===== src/rtl/tmds_pkg.sv =====
// Shared constants and types for the TMDS receive channel: symbol/data widths,
// the four DVI control tokens and the alignment FSM state encoding.
package tmds_pkg;

  localparam int SYM_W  = 10;
  localparam int DATA_W = 8;

  localparam logic [SYM_W-1:0] CTRL_TOKEN_00 = 10'h354;
  localparam logic [SYM_W-1:0] CTRL_TOKEN_01 = 10'h0AB;
  localparam logic [SYM_W-1:0] CTRL_TOKEN_10 = 10'h154;
  localparam logic [SYM_W-1:0] CTRL_TOKEN_11 = 10'h2AB;

  typedef enum logic {
    SEARCH,
    LOCKED
  } state_t;

endpackage


===== src/rtl/tmds_symbol_decode.sv =====
// Combinational TMDS symbol decoder: classifies a 10-bit symbol as a control
// token (with its c1/c0 pair) and undoes the XOR/XNOR + inversion data coding.
module tmds_symbol_decode
  import tmds_pkg::*;
(
  input  logic [SYM_W-1:0]  sym,
  output logic              is_ctrl,
  output logic [1:0]        c,
  output logic [DATA_W-1:0] data
);

  logic [DATA_W-1:0] dataBits;

  always_comb begin
    is_ctrl = 1'b1;
    c       = 2'b00;
    case (sym)
      CTRL_TOKEN_00: c = 2'b00;
      CTRL_TOKEN_01: c = 2'b01;
      CTRL_TOKEN_10: c = 2'b10;
      CTRL_TOKEN_11: c = 2'b11;
      default:       is_ctrl = 1'b0;
    endcase
  end

  // Bit 9 flags a transmitted inversion, bit 8 selects XOR (1) or XNOR (0) chaining.
  always_comb begin
    dataBits = sym[9] ? ~sym[DATA_W-1:0] : sym[DATA_W-1:0];
    data     = '0;
    data[0]  = dataBits[0];
    for (int i = 1; i < DATA_W; i++) begin
      data[i] = sym[8] ? (dataBits[i] ^ dataBits[i-1]) : ~(dataBits[i] ^ dataBits[i-1]);
    end
  end

endmodule


===== src/rtl/tmds_channel_decoder.sv =====
// One TMDS receive channel: bit-slip alignment search on control-token runs,
// lock supervision, and a two-stage symbol register / decoded output pipeline.
module tmds_channel_decoder
  import tmds_pkg::*;
#(
  parameter int CTRL_RUN       = 8,
  parameter int SEARCH_TIMEOUT = 1024,
  parameter int LOSS_TIMEOUT   = 4096
) (
  input  logic              clk,
  input  logic              rst,
  input  logic [SYM_W-1:0]  din,
  output logic [DATA_W-1:0] dout,
  output logic              de,
  output logic              c0,
  output logic              c1,
  output logic              locked,
  output logic [3:0]        offset
);

  localparam int TMO_LIMIT = (SEARCH_TIMEOUT > LOSS_TIMEOUT) ? SEARCH_TIMEOUT : LOSS_TIMEOUT;
  localparam int RUN_W     = $clog2(CTRL_RUN) + 1;
  localparam int TMO_W     = $clog2(TMO_LIMIT) + 1;

  logic [SYM_W-1:0]   prevWord_q;
  logic [SYM_W-1:0]   sym_q;
  logic [2*SYM_W-1:0] wordPair;
  logic [SYM_W-1:0]   window;

  state_t             state_q, state_d;
  logic [3:0]         offset_q, offset_d;
  logic [RUN_W-1:0]   runCnt_q, runCnt_d, runInc;
  logic [TMO_W-1:0]   tmoCnt_q, tmoCnt_d, tmoInc;
  logic [1:0]         settleCnt_q, settleCnt_d;

  logic [DATA_W-1:0]  dout_q;
  logic               de_q, c0_q, c1_q;

  logic               isCtrl;
  logic [1:0]         ctrlBits;
  logic [DATA_W-1:0]  dataBits;

  // Bit 0 of the older word is the earliest bit, so offset 0 selects prev exactly.
  assign wordPair = {din, prevWord_q};
  assign window   = wordPair[offset_q +: SYM_W];

  tmds_symbol_decode uDecode (
    .sym     (sym_q),
    .is_ctrl (isCtrl),
    .c       (ctrlBits),
    .data    (dataBits)
  );

  assign runInc = (runCnt_q == '1) ? runCnt_q : runCnt_q + 1'b1;
  assign tmoInc = (tmoCnt_q == '1) ? tmoCnt_q : tmoCnt_q + 1'b1;

  always_comb begin
    state_d     = state_q;
    offset_d    = offset_q;
    runCnt_d    = runCnt_q;
    tmoCnt_d    = tmoCnt_q;
    settleCnt_d = settleCnt_q;
    case (state_q)
      SEARCH: begin
        tmoCnt_d = tmoInc;
        if (settleCnt_q != 2'd0) begin
          settleCnt_d = settleCnt_q - 2'd1;
          runCnt_d    = '0;
        end else begin
          runCnt_d = isCtrl ? runInc : '0;
        end
        // A completed run takes priority over a timeout landing on the same cycle.
        if (settleCnt_q == 2'd0 && isCtrl && runInc == RUN_W'(CTRL_RUN)) begin
          state_d  = LOCKED;
          runCnt_d = '0;
          tmoCnt_d = '0;
        end else if (tmoInc == TMO_W'(SEARCH_TIMEOUT)) begin
          offset_d    = (offset_q == 4'd9) ? 4'd0 : offset_q + 4'd1;
          runCnt_d    = '0;
          tmoCnt_d    = '0;
          settleCnt_d = 2'd2;
        end
      end
      LOCKED: begin
        tmoCnt_d = isCtrl ? '0 : tmoInc;
        if (!isCtrl && tmoInc == TMO_W'(LOSS_TIMEOUT)) begin
          state_d  = SEARCH;
          runCnt_d = '0;
          tmoCnt_d = '0;
        end
      end
      default: state_d = SEARCH;
    endcase
  end

  always_ff @(posedge clk) begin
    if (rst) begin
      prevWord_q  <= '0;
      sym_q       <= '0;
      state_q     <= SEARCH;
      offset_q    <= '0;
      runCnt_q    <= '0;
      tmoCnt_q    <= '0;
      settleCnt_q <= '0;
    end else begin
      prevWord_q  <= din;
      sym_q       <= window;
      state_q     <= state_d;
      offset_q    <= offset_d;
      runCnt_q    <= runCnt_d;
      tmoCnt_q    <= tmoCnt_d;
      settleCnt_q <= settleCnt_d;
    end
  end

  // Control bits persist through data periods so hsync/vsync stay stable.
  always_ff @(posedge clk) begin
    if (rst || state_q != LOCKED) begin
      dout_q <= '0;
      de_q   <= 1'b0;
      c0_q   <= 1'b0;
      c1_q   <= 1'b0;
    end else if (isCtrl) begin
      dout_q <= '0;
      de_q   <= 1'b0;
      c0_q   <= ctrlBits[0];
      c1_q   <= ctrlBits[1];
    end else begin
      dout_q <= dataBits;
      de_q   <= 1'b1;
    end
  end

  assign dout   = dout_q;
  assign de     = de_q;
  assign c0     = c0_q;
  assign c1     = c1_q;
  assign locked = (state_q == LOCKED);
  assign offset = offset_q;

endmodule


===== config.mk =====
export PLATFORM = asap7
export DESIGN_NAME = tmds_channel_decoder
export DESIGN_NICKNAME = d
export VERILOG_FILES = /design/src/rtl/tmds_pkg.sv /design/src/rtl/tmds_symbol_decode.sv /design/src/rtl/tmds_channel_decoder.sv
export SDC_FILE = /design/constraint.sdc
export NUM_CORES = 1
export LEC_CHECK = 0
export BUFFER_PORTS_ARGS = -buffer_cell BUFx2_ASAP7_75t_R
export CAP_MARGIN = 20
export CORE_UTILIZATION = 40
export CORNER = BC
export CTS_CLUSTER_SIZE = 14
export DETAILED_ROUTE_END_ITERATION = 8
export PLACE_DENSITY_LB_ADDON = 0.15
export SETUP_SLACK_MARGIN = 50.0
export SYNTH_ARGS = -nofsm -noshare
export SYNTH_HDL_FRONTEND = slang
export SYNTH_SLANG_ARGS = --single-unit

===== constraint.sdc =====
# times in ps, capacitances in fF
create_clock -name clk -period 310 [get_ports clk]
set_clock_uncertainty 20 [all_clocks]
set_input_delay 31 -clock clk [delete_from_list [all_inputs] [get_ports clk]]
set_output_delay 31 -clock clk [all_outputs]
set_load 2 [all_outputs]

==> results of run 1 <==
-- flip-flops by register name, indices dropped and copies added, names as in the netlist --
| name | cells |
|---|---|
| tmoCnt_q | 13 |
| prevWord_q | 10 |
| sym_q | 10 |
| dout | 8 |
| offset | 4 |
| runCnt_q | 4 |
| settleCnt_q | 2 |
| c0 | 1 |
| c1 | 1 |
| de | 1 |
| locked | 1 |
-- cell type report --
cell class	count	share of cell area, %
multi-input combinational	253	51.3
sequential	55	30.2
inverter	42	3.45
tap	78	4.27
clock buffer	8	2.35
timing repair buffer	59	8.45
-- logic make-up (layout without fill, tap and decap cells) --
| group | Yosys count | in the layout | share of synthesized area, % |
|---|---|---|---|
| xor+xnor | 19 | 19 | 6.45 |
| buf+inv | 65 | 109 | 8.15 |
| simple gates | 128 | 128 | 24.9 |
| compound gates | 106 | 106 | 26.5 |
| flops | 55 | 55 | 34.0 |
-- layer usage --
metal | routed length, um | global-route usage (%) | up-vias | share of wire (%)
M4 | 42 | 1.84 | 16 | 5.2
M3 | 390 | 12.4 | 83 | 48
M5 | 15 | 1.55 | 0 | 1.9
M1 | - | - | 1362 | -
M2 | 358 | 14.2 | 1728 | 44
M7 | 0 | 0 | - | 0
M6 | 0 | 0 | 0 | 0
-- report_power, final --
part / internal [mW] / leakage [nW] / switching (mW) / total (mW)
Sequential: 0.271 / 9.07 / 0.00537 / 0.276
Combinational: 0.0357 / 24.5 / 0.0240 / 0.0597
Clock: 0.108 / 1.11 / 0.0876 / 0.195
Total: 0.414 / 34.6 / 0.117 / 0.531
-- worst register-to-register path, stage delays in order, from the launching register on --
cell and delay, ps:
DFFHQNx1 48, OR3x2 33, OR4x1 29, OA31x2 21, OA21x2 23, AO32x1 26
BUFx3 20, OA211x2 32
-- cell usage after synthesis (2+ instances only) --
master	number	area (um2)
NAND2x1	25	2.19
OR3x1	16	1.40
AO221x1	2	0.292
BUFx6f	4	0.583
AND3x1	14	1.22
AO21x1	17	1.49
NOR2x1	14	1.22
OR2x2	2	0.175
INVx1	42	1.84
DFFHQNx1	55	16.0
XOR2x2	7	1.12
AOI21x1	10	1.17
XNOR2x2	12	1.92
OR4x1	5	0.510
OA21x2	24	2.45
OAI21x1	10	1.17
AO31x2	3	0.700
OAI22x1	3	0.437
AND4x1	5	0.510
AOI211x1	5	0.875
BUFx2	18	1.31
OA211x2	29	3.38
AND2x2	37	3.24
NOR3x1	2	0.321
OA31x2	2	0.437
OR5x1	4	0.467
-- what timing repair did --
| action | CTS | global route |
|---|---|---|
| hold buffers | 22 | 0 |
| resized for setup | 2 | 1 |
| endpoints found under the hold margin | 17 | 0 |
| endpoints found under the setup margin | 1 | 1 |
| setup buffers | 0 | 3 |
| pin swaps | 0 | 0 |
-- cell usage in the layout (no fill, tap or decap), types with 3 or more instances in the layout --
master,instances
BUFx3,9
OR3x1,16
AND2x2,37
XOR2x2,7
DFFHQNx1,53
OAI22x1,3
BUFx4,5
AO31x2,3
AO21x1,17
INVx1,42
OA21x2,24
AOI21x1,10
BUFx2,50
NOR2x1,14
OR5x1,4
NAND2x1,25
AOI211x1,5
OAI21x1,10
OR4x1,5
XNOR2x2,12
AND4x1,5
OA211x2,29
AND3x1,13
-- stage by stage --
stage | util, % | worst slack [ps] | instance area, um2 | total power, mW | hold WS, ps
2_1_floorplan | - | 69.1 | 47.2 | 0.332 | 14.0
3_3_place_gp | 44.1 | 47.3 | 50.1 | 0.340 | 25.4
3_5_place_dp | 44.1 | 44.2 | 50.1 | 0.340 | 25.8
4_1_cts | 46.6 | 51.4 | 53.0 | 0.535 | 1.26
5_1_grt | 46.9 | 52.1 | 53.3 | 0.545 | 1.24
6_report | 46.9 | 59.9 | 53.3 | 0.531 | 2.58
-- worst max-delay path by stage --
| stage | cells past startpoint | from | slack [ps] | endpoint |
|---|---|---|---|---|
| 2_1_floorplan | 8 | runCnt_q[0] | 69 | tmoCnt_q[8] |
| 3_3_place_gp | 7 | runCnt_q[0] | 47 | tmoCnt_q[8] |
| 3_5_place_dp | 6 | sym_q[8] | 44 | tmoCnt_q[8] |
| 4_1_cts | 7 | runCnt_q[0] | 51 | tmoCnt_q[8] |
| 5_1_grt | 7 | sym_q[3] | 52 | tmoCnt_q[8] |
| 6_report | 7 | runCnt_q[1] | 60 | tmoCnt_q[8] |
==> impl_results.md, run 1 <==
- Final nets: 428
- Fraction of layout cells with a size suffix above 1: 45.1%
- Slew HR: 69.7%
- TritonCTS buffer count: 5
- Worst R2R Setup Slack: 60 ps
- Status: completed
- Syn_nets: 385
- Max cap viols: 0
- Least-Margin Pin Slew: 96.9 ps
- Warnings, synthesis: 1
- CTS Root Cell: BUFx4
- Max clock buf depth: 2
- Number of distinct library cells after synthesis: 32
- Crit-path max cell delay: 48 ps
- Largest net degree at the start of global routing: 40
- Row Count: 39
- TritonCTS sink count: 55
- Synthesized cell area: 47.2 um2
- Leakage power: 34.6 nW
- Fillers: 620
- HPWL Detailed: 598 um
- CP arrival: 276 ps
- Max Fclk: 4000 MHz
- Number of global-route vias before repair: 2,981
- Worst Hold Launch: din[5]
- Worst-Skew Late Latency: 45 ps
- # diodes: 0
- Worst Hold Class: input pin to register
- Critical Path, Cell by Cell: OR3x2, OR4x1, OA31x2, OA21x2, AO32x1, BUFx3, OA211x2
- Crit path buffers/inverters: 1
- WL/cell: 1.63 um
- Area Growth Syn to Fin: 12.8%
- Worst reg2reg path depth: 7
- Post-layout min period: 250 ps
- Final Setup Violations: 0
- Critical R2R Launch: runCnt_q[1]
- Reg-to-Reg End: tmoCnt_q[8]
- Routed Antenna Nets: 0
- Peak VDD IR: 4580 uV
- DRT iter0 DRCs: 56
- Main synth FF type: DFFHQNx1
- Total number of vias: 3,189
- PortBufs: 27
- Synthesized instance count: 373
- Startpoint Class: register
- CP Capture Type: register
- Grt total ovfl: 0
- Post-route non-filler standard cell count: 495
- Sequential-to-total area share from yosys stat: 34.0%
- CP max FO: 12
- Die width: 12.9 um
- Die area: 166 um2
- Core area: 114 um2
- Vias/cell: 6.44
- DRC Markers: 0
- Unrepaired setup endpoints after global routing: no
- Slew Viols, Final: 0
- Final period utilization: 80.7%
- Pwr dens: 9960 nW/um2
- Global-route wire length before repair: 1350 um
- Crit-path leading delay family: compound AO/OA/AOI/OAI gates
- Initial Utilization: 41.5%
- FF/Latch Area: 16.1 um2
- Synth Area per Inst: 0.127 um2
- Area of the multi-input gates: 27.4 um2
- Async S/R FF share, synth: 0%
- CTS tree: done
- Req. time, crit path: 336 ps
- Placed Instances: 462
- Hold path endpoint: prevWord_q[5]
- First-pass detailed-route iteration total: 4
- Tot GR Track Use: 6.16%
- H-tree depth: 2
- Setup TNS: 0 ps
- WS Path Type: register to register
- Die Y: 12.9 um
- Post-Route WL: 807 um
- GPL Wtd Cong: 0.541
- IO Count: 28
- CP max stage cell: DFFHQNx1
- Hold Path Depth: 4
- Clk slew on worst S/H paths: 23 ps
- Final Hold Fails: 0
- FF+latch count, synth: 55
Note: power is estimated with default switching activity, not from simulation.
==> run 2, diff against run 1 <==
clock period = 260 ps   (was 310 ps; I/O delays follow)
==> run 2 against run 1 <==
Compared with the run above:
- maximum frequency grew 16%
- via count grew 9.2%
- core utilization grew 4.7 points
- non-clock buffer count grew 50
- critical path depth is the same
- cell area grew 10%
- sequential cell count is the same
- count of clock-buffer cells in the layout shrank 1
- wire length grew 16%
- sequential power grew 18%
- combinational power grew 43%
- critical endpoint is now sym_q[8]
- highest routed layer unchanged
==> impl_results.md, run 2 (synthesized netlist as in run 1, its figures left out) <==
- Status: completed
- Most frequent cells in the layout: BUFx2, DFFHQNx1, INVx1, BUFx3, AND2x2
- Clk slew on worst S/H paths: 23 ps
- Critical Path, Cell by Cell: BUFx12f, NAND2x2, OA211x2, OR3x1, OA31x2, OAI22x1, AND2x2
- Fraction of layout cells with a size suffix above 1: 54.2%
- Most common cell after layout, fill and taps aside: BUFx2
- IO Count: 28
- First-pass detailed-route iteration total: 3
- CTS tree: done
- WL/cell: 1.72 um
- Area Growth Syn to Fin: 24.2%
- Grt total ovfl: 0
- Max Fclk: 4640 MHz
- Worst R2R Setup Slack: 44 ps
- Unrepaired setup endpoints after global routing: yes
- Row Count: 39
- Peak VDD IR: 5090 uV
- Tot GR Track Use: 7.07%
- Largest net degree at the start of global routing: 26
- Final Setup Violations: 0
- HPWL Detailed: 637 um
- # diodes: 0
- TritonCTS sink count: 55
- Startpoint Class: register
- Max cap viols: 0
- Number of global-route vias before repair: 3,233
- Die width: 12.9 um
- CP max stage cell: DFFHQNx2
- Post-layout min period: 216 ps
- Total power: 582 uW
- Worst-Skew Late Latency: 46 ps
- Initial Utilization: 41.5%
- Vias/cell: 6.39
- Final period utilization: 82.9%
- Global-route wire length before repair: 1520 um
- Setup TNS: 0 ps
- WS Path Type: register to register
- PortBufs: 27
- Top flop regs: tmoCnt_q: 13 flops, prevWord_q: 10 flops, sym_q: 10 flops
- TritonCTS buffer count: 5
- CTS Root Cell: BUFx4
- Least-Margin Pin Slew: 60.1 ps
- Largest register by flop count: tmoCnt_q
- H-tree depth: 2
- Max clock buf depth: 2
- Worst Hold Class: input pin to register
- DRC Markers: 0
- Total number of vias: 3,483
- Crit-path max cell delay: 57 ps
- CP max FO: 6
- GPL Wtd Cong: 0.535
- Max reg flops: 13
- Pwr dens: 9920 nW/um2
- CP Capture Type: register
- CP arrival: 233 ps
- Core area: 114 um2
- Final Hold Fails: 0
- Die area: 166 um2
- Leakage power: 42.9 nW
- Routed Antenna Nets: 0
- Post-Route WL: 935 um
- Die Y: 12.9 um
- Slew Viols, Final: 0
- Req. time, crit path: 278 ps
- DRT iter0 DRCs: 97
- Slew HR: 81.2%
- Final nets: 478
==> run 2: cell types whose count changed in the layout (fill, tap and decap cells not counted), sizes merged <==
cell  previous run  this run
BUF             67       116
INV             42        43
==> run 2: area by class of cell <==
class | count | area [um2]
inverter | 42 | 1.92
fill | 621 | 55.1
multi-input combinational | 253 | 28.1
tap | 78 | 2.27
sequential | 55 | 16.1
clock buffer | 7 | 0.700
clock inverter | 1 | 0.102
timing repair buffer | 109 | 9.51
==> run 2: final timing paths <==
| kind | start | depth (start not counted) | end |
|---|---|---|---|
| max | offset[1] | 7 | sym_q[8] |
| min | din[5] | 5 | prevWord_q[5] |
| max reg2reg | offset[1] | 7 | sym_q[8] |
| min reg2reg | tmoCnt_q[5] | 2 | tmoCnt_q[5] |
==> run 2: per-stage QoR <==
stage	cells	util [%]	hold WS, ps	cell area (um2)	worst slack (ps)
finish	545	51.6	9.05	58.7	44.4
global route	545	51.6	7.79	58.7	40.4
CTS	535	50.1	8.05	57.0	48.0
detailed placement	469	45.0	23.9	51.2	19.6
global placement	469	45.0	23.8	51.2	22.2
floorplan	373	-	8.95	47.8	19.3
==> run 2: what timing repair did <==
action | 4_1_cts | 5_1_grt
endpoints found under the setup margin | 32 | 28
pin swaps | 10 | 16
gates resized for setup | 12 | 20
gates cloned | 1 | 1
setup buffers | 24 | 9
hold endpoints to repair | 18 | 0
hold buffers | 33 | 0
==> run 2: per-layer routing <==
metal / vias to the layer above / track usage [%] / wire length, um
M6: 0 / 0 / 0
M2: 1878 / 15.8 / 374
M3: 134 / 14.7 / 477
M5: 0 / 1.50 / 11
M4: 11 / 2.20 / 71
M7: - / 0 / 0
M1: 1460 / - / -
==> run 2: critical path: cells and delay by family, from the launching register on <==
kind                   cells  cell delay (ps)
AOI/OAI and AO/OA          3               61
DFF                        1               57
and+or+nand+nor            3               45
buffers and inverters      1               19
==> run 2: report_power, final <==
group / internal (mW) / total [mW] / switching [mW]
sequential: 0.323 / 0.327 / 0.00467
clock: 0.0641 / 0.170 / 0.105
combinational: 0.0513 / 0.0852 / 0.0339
total: 0.438 / 0.582 / 0.144
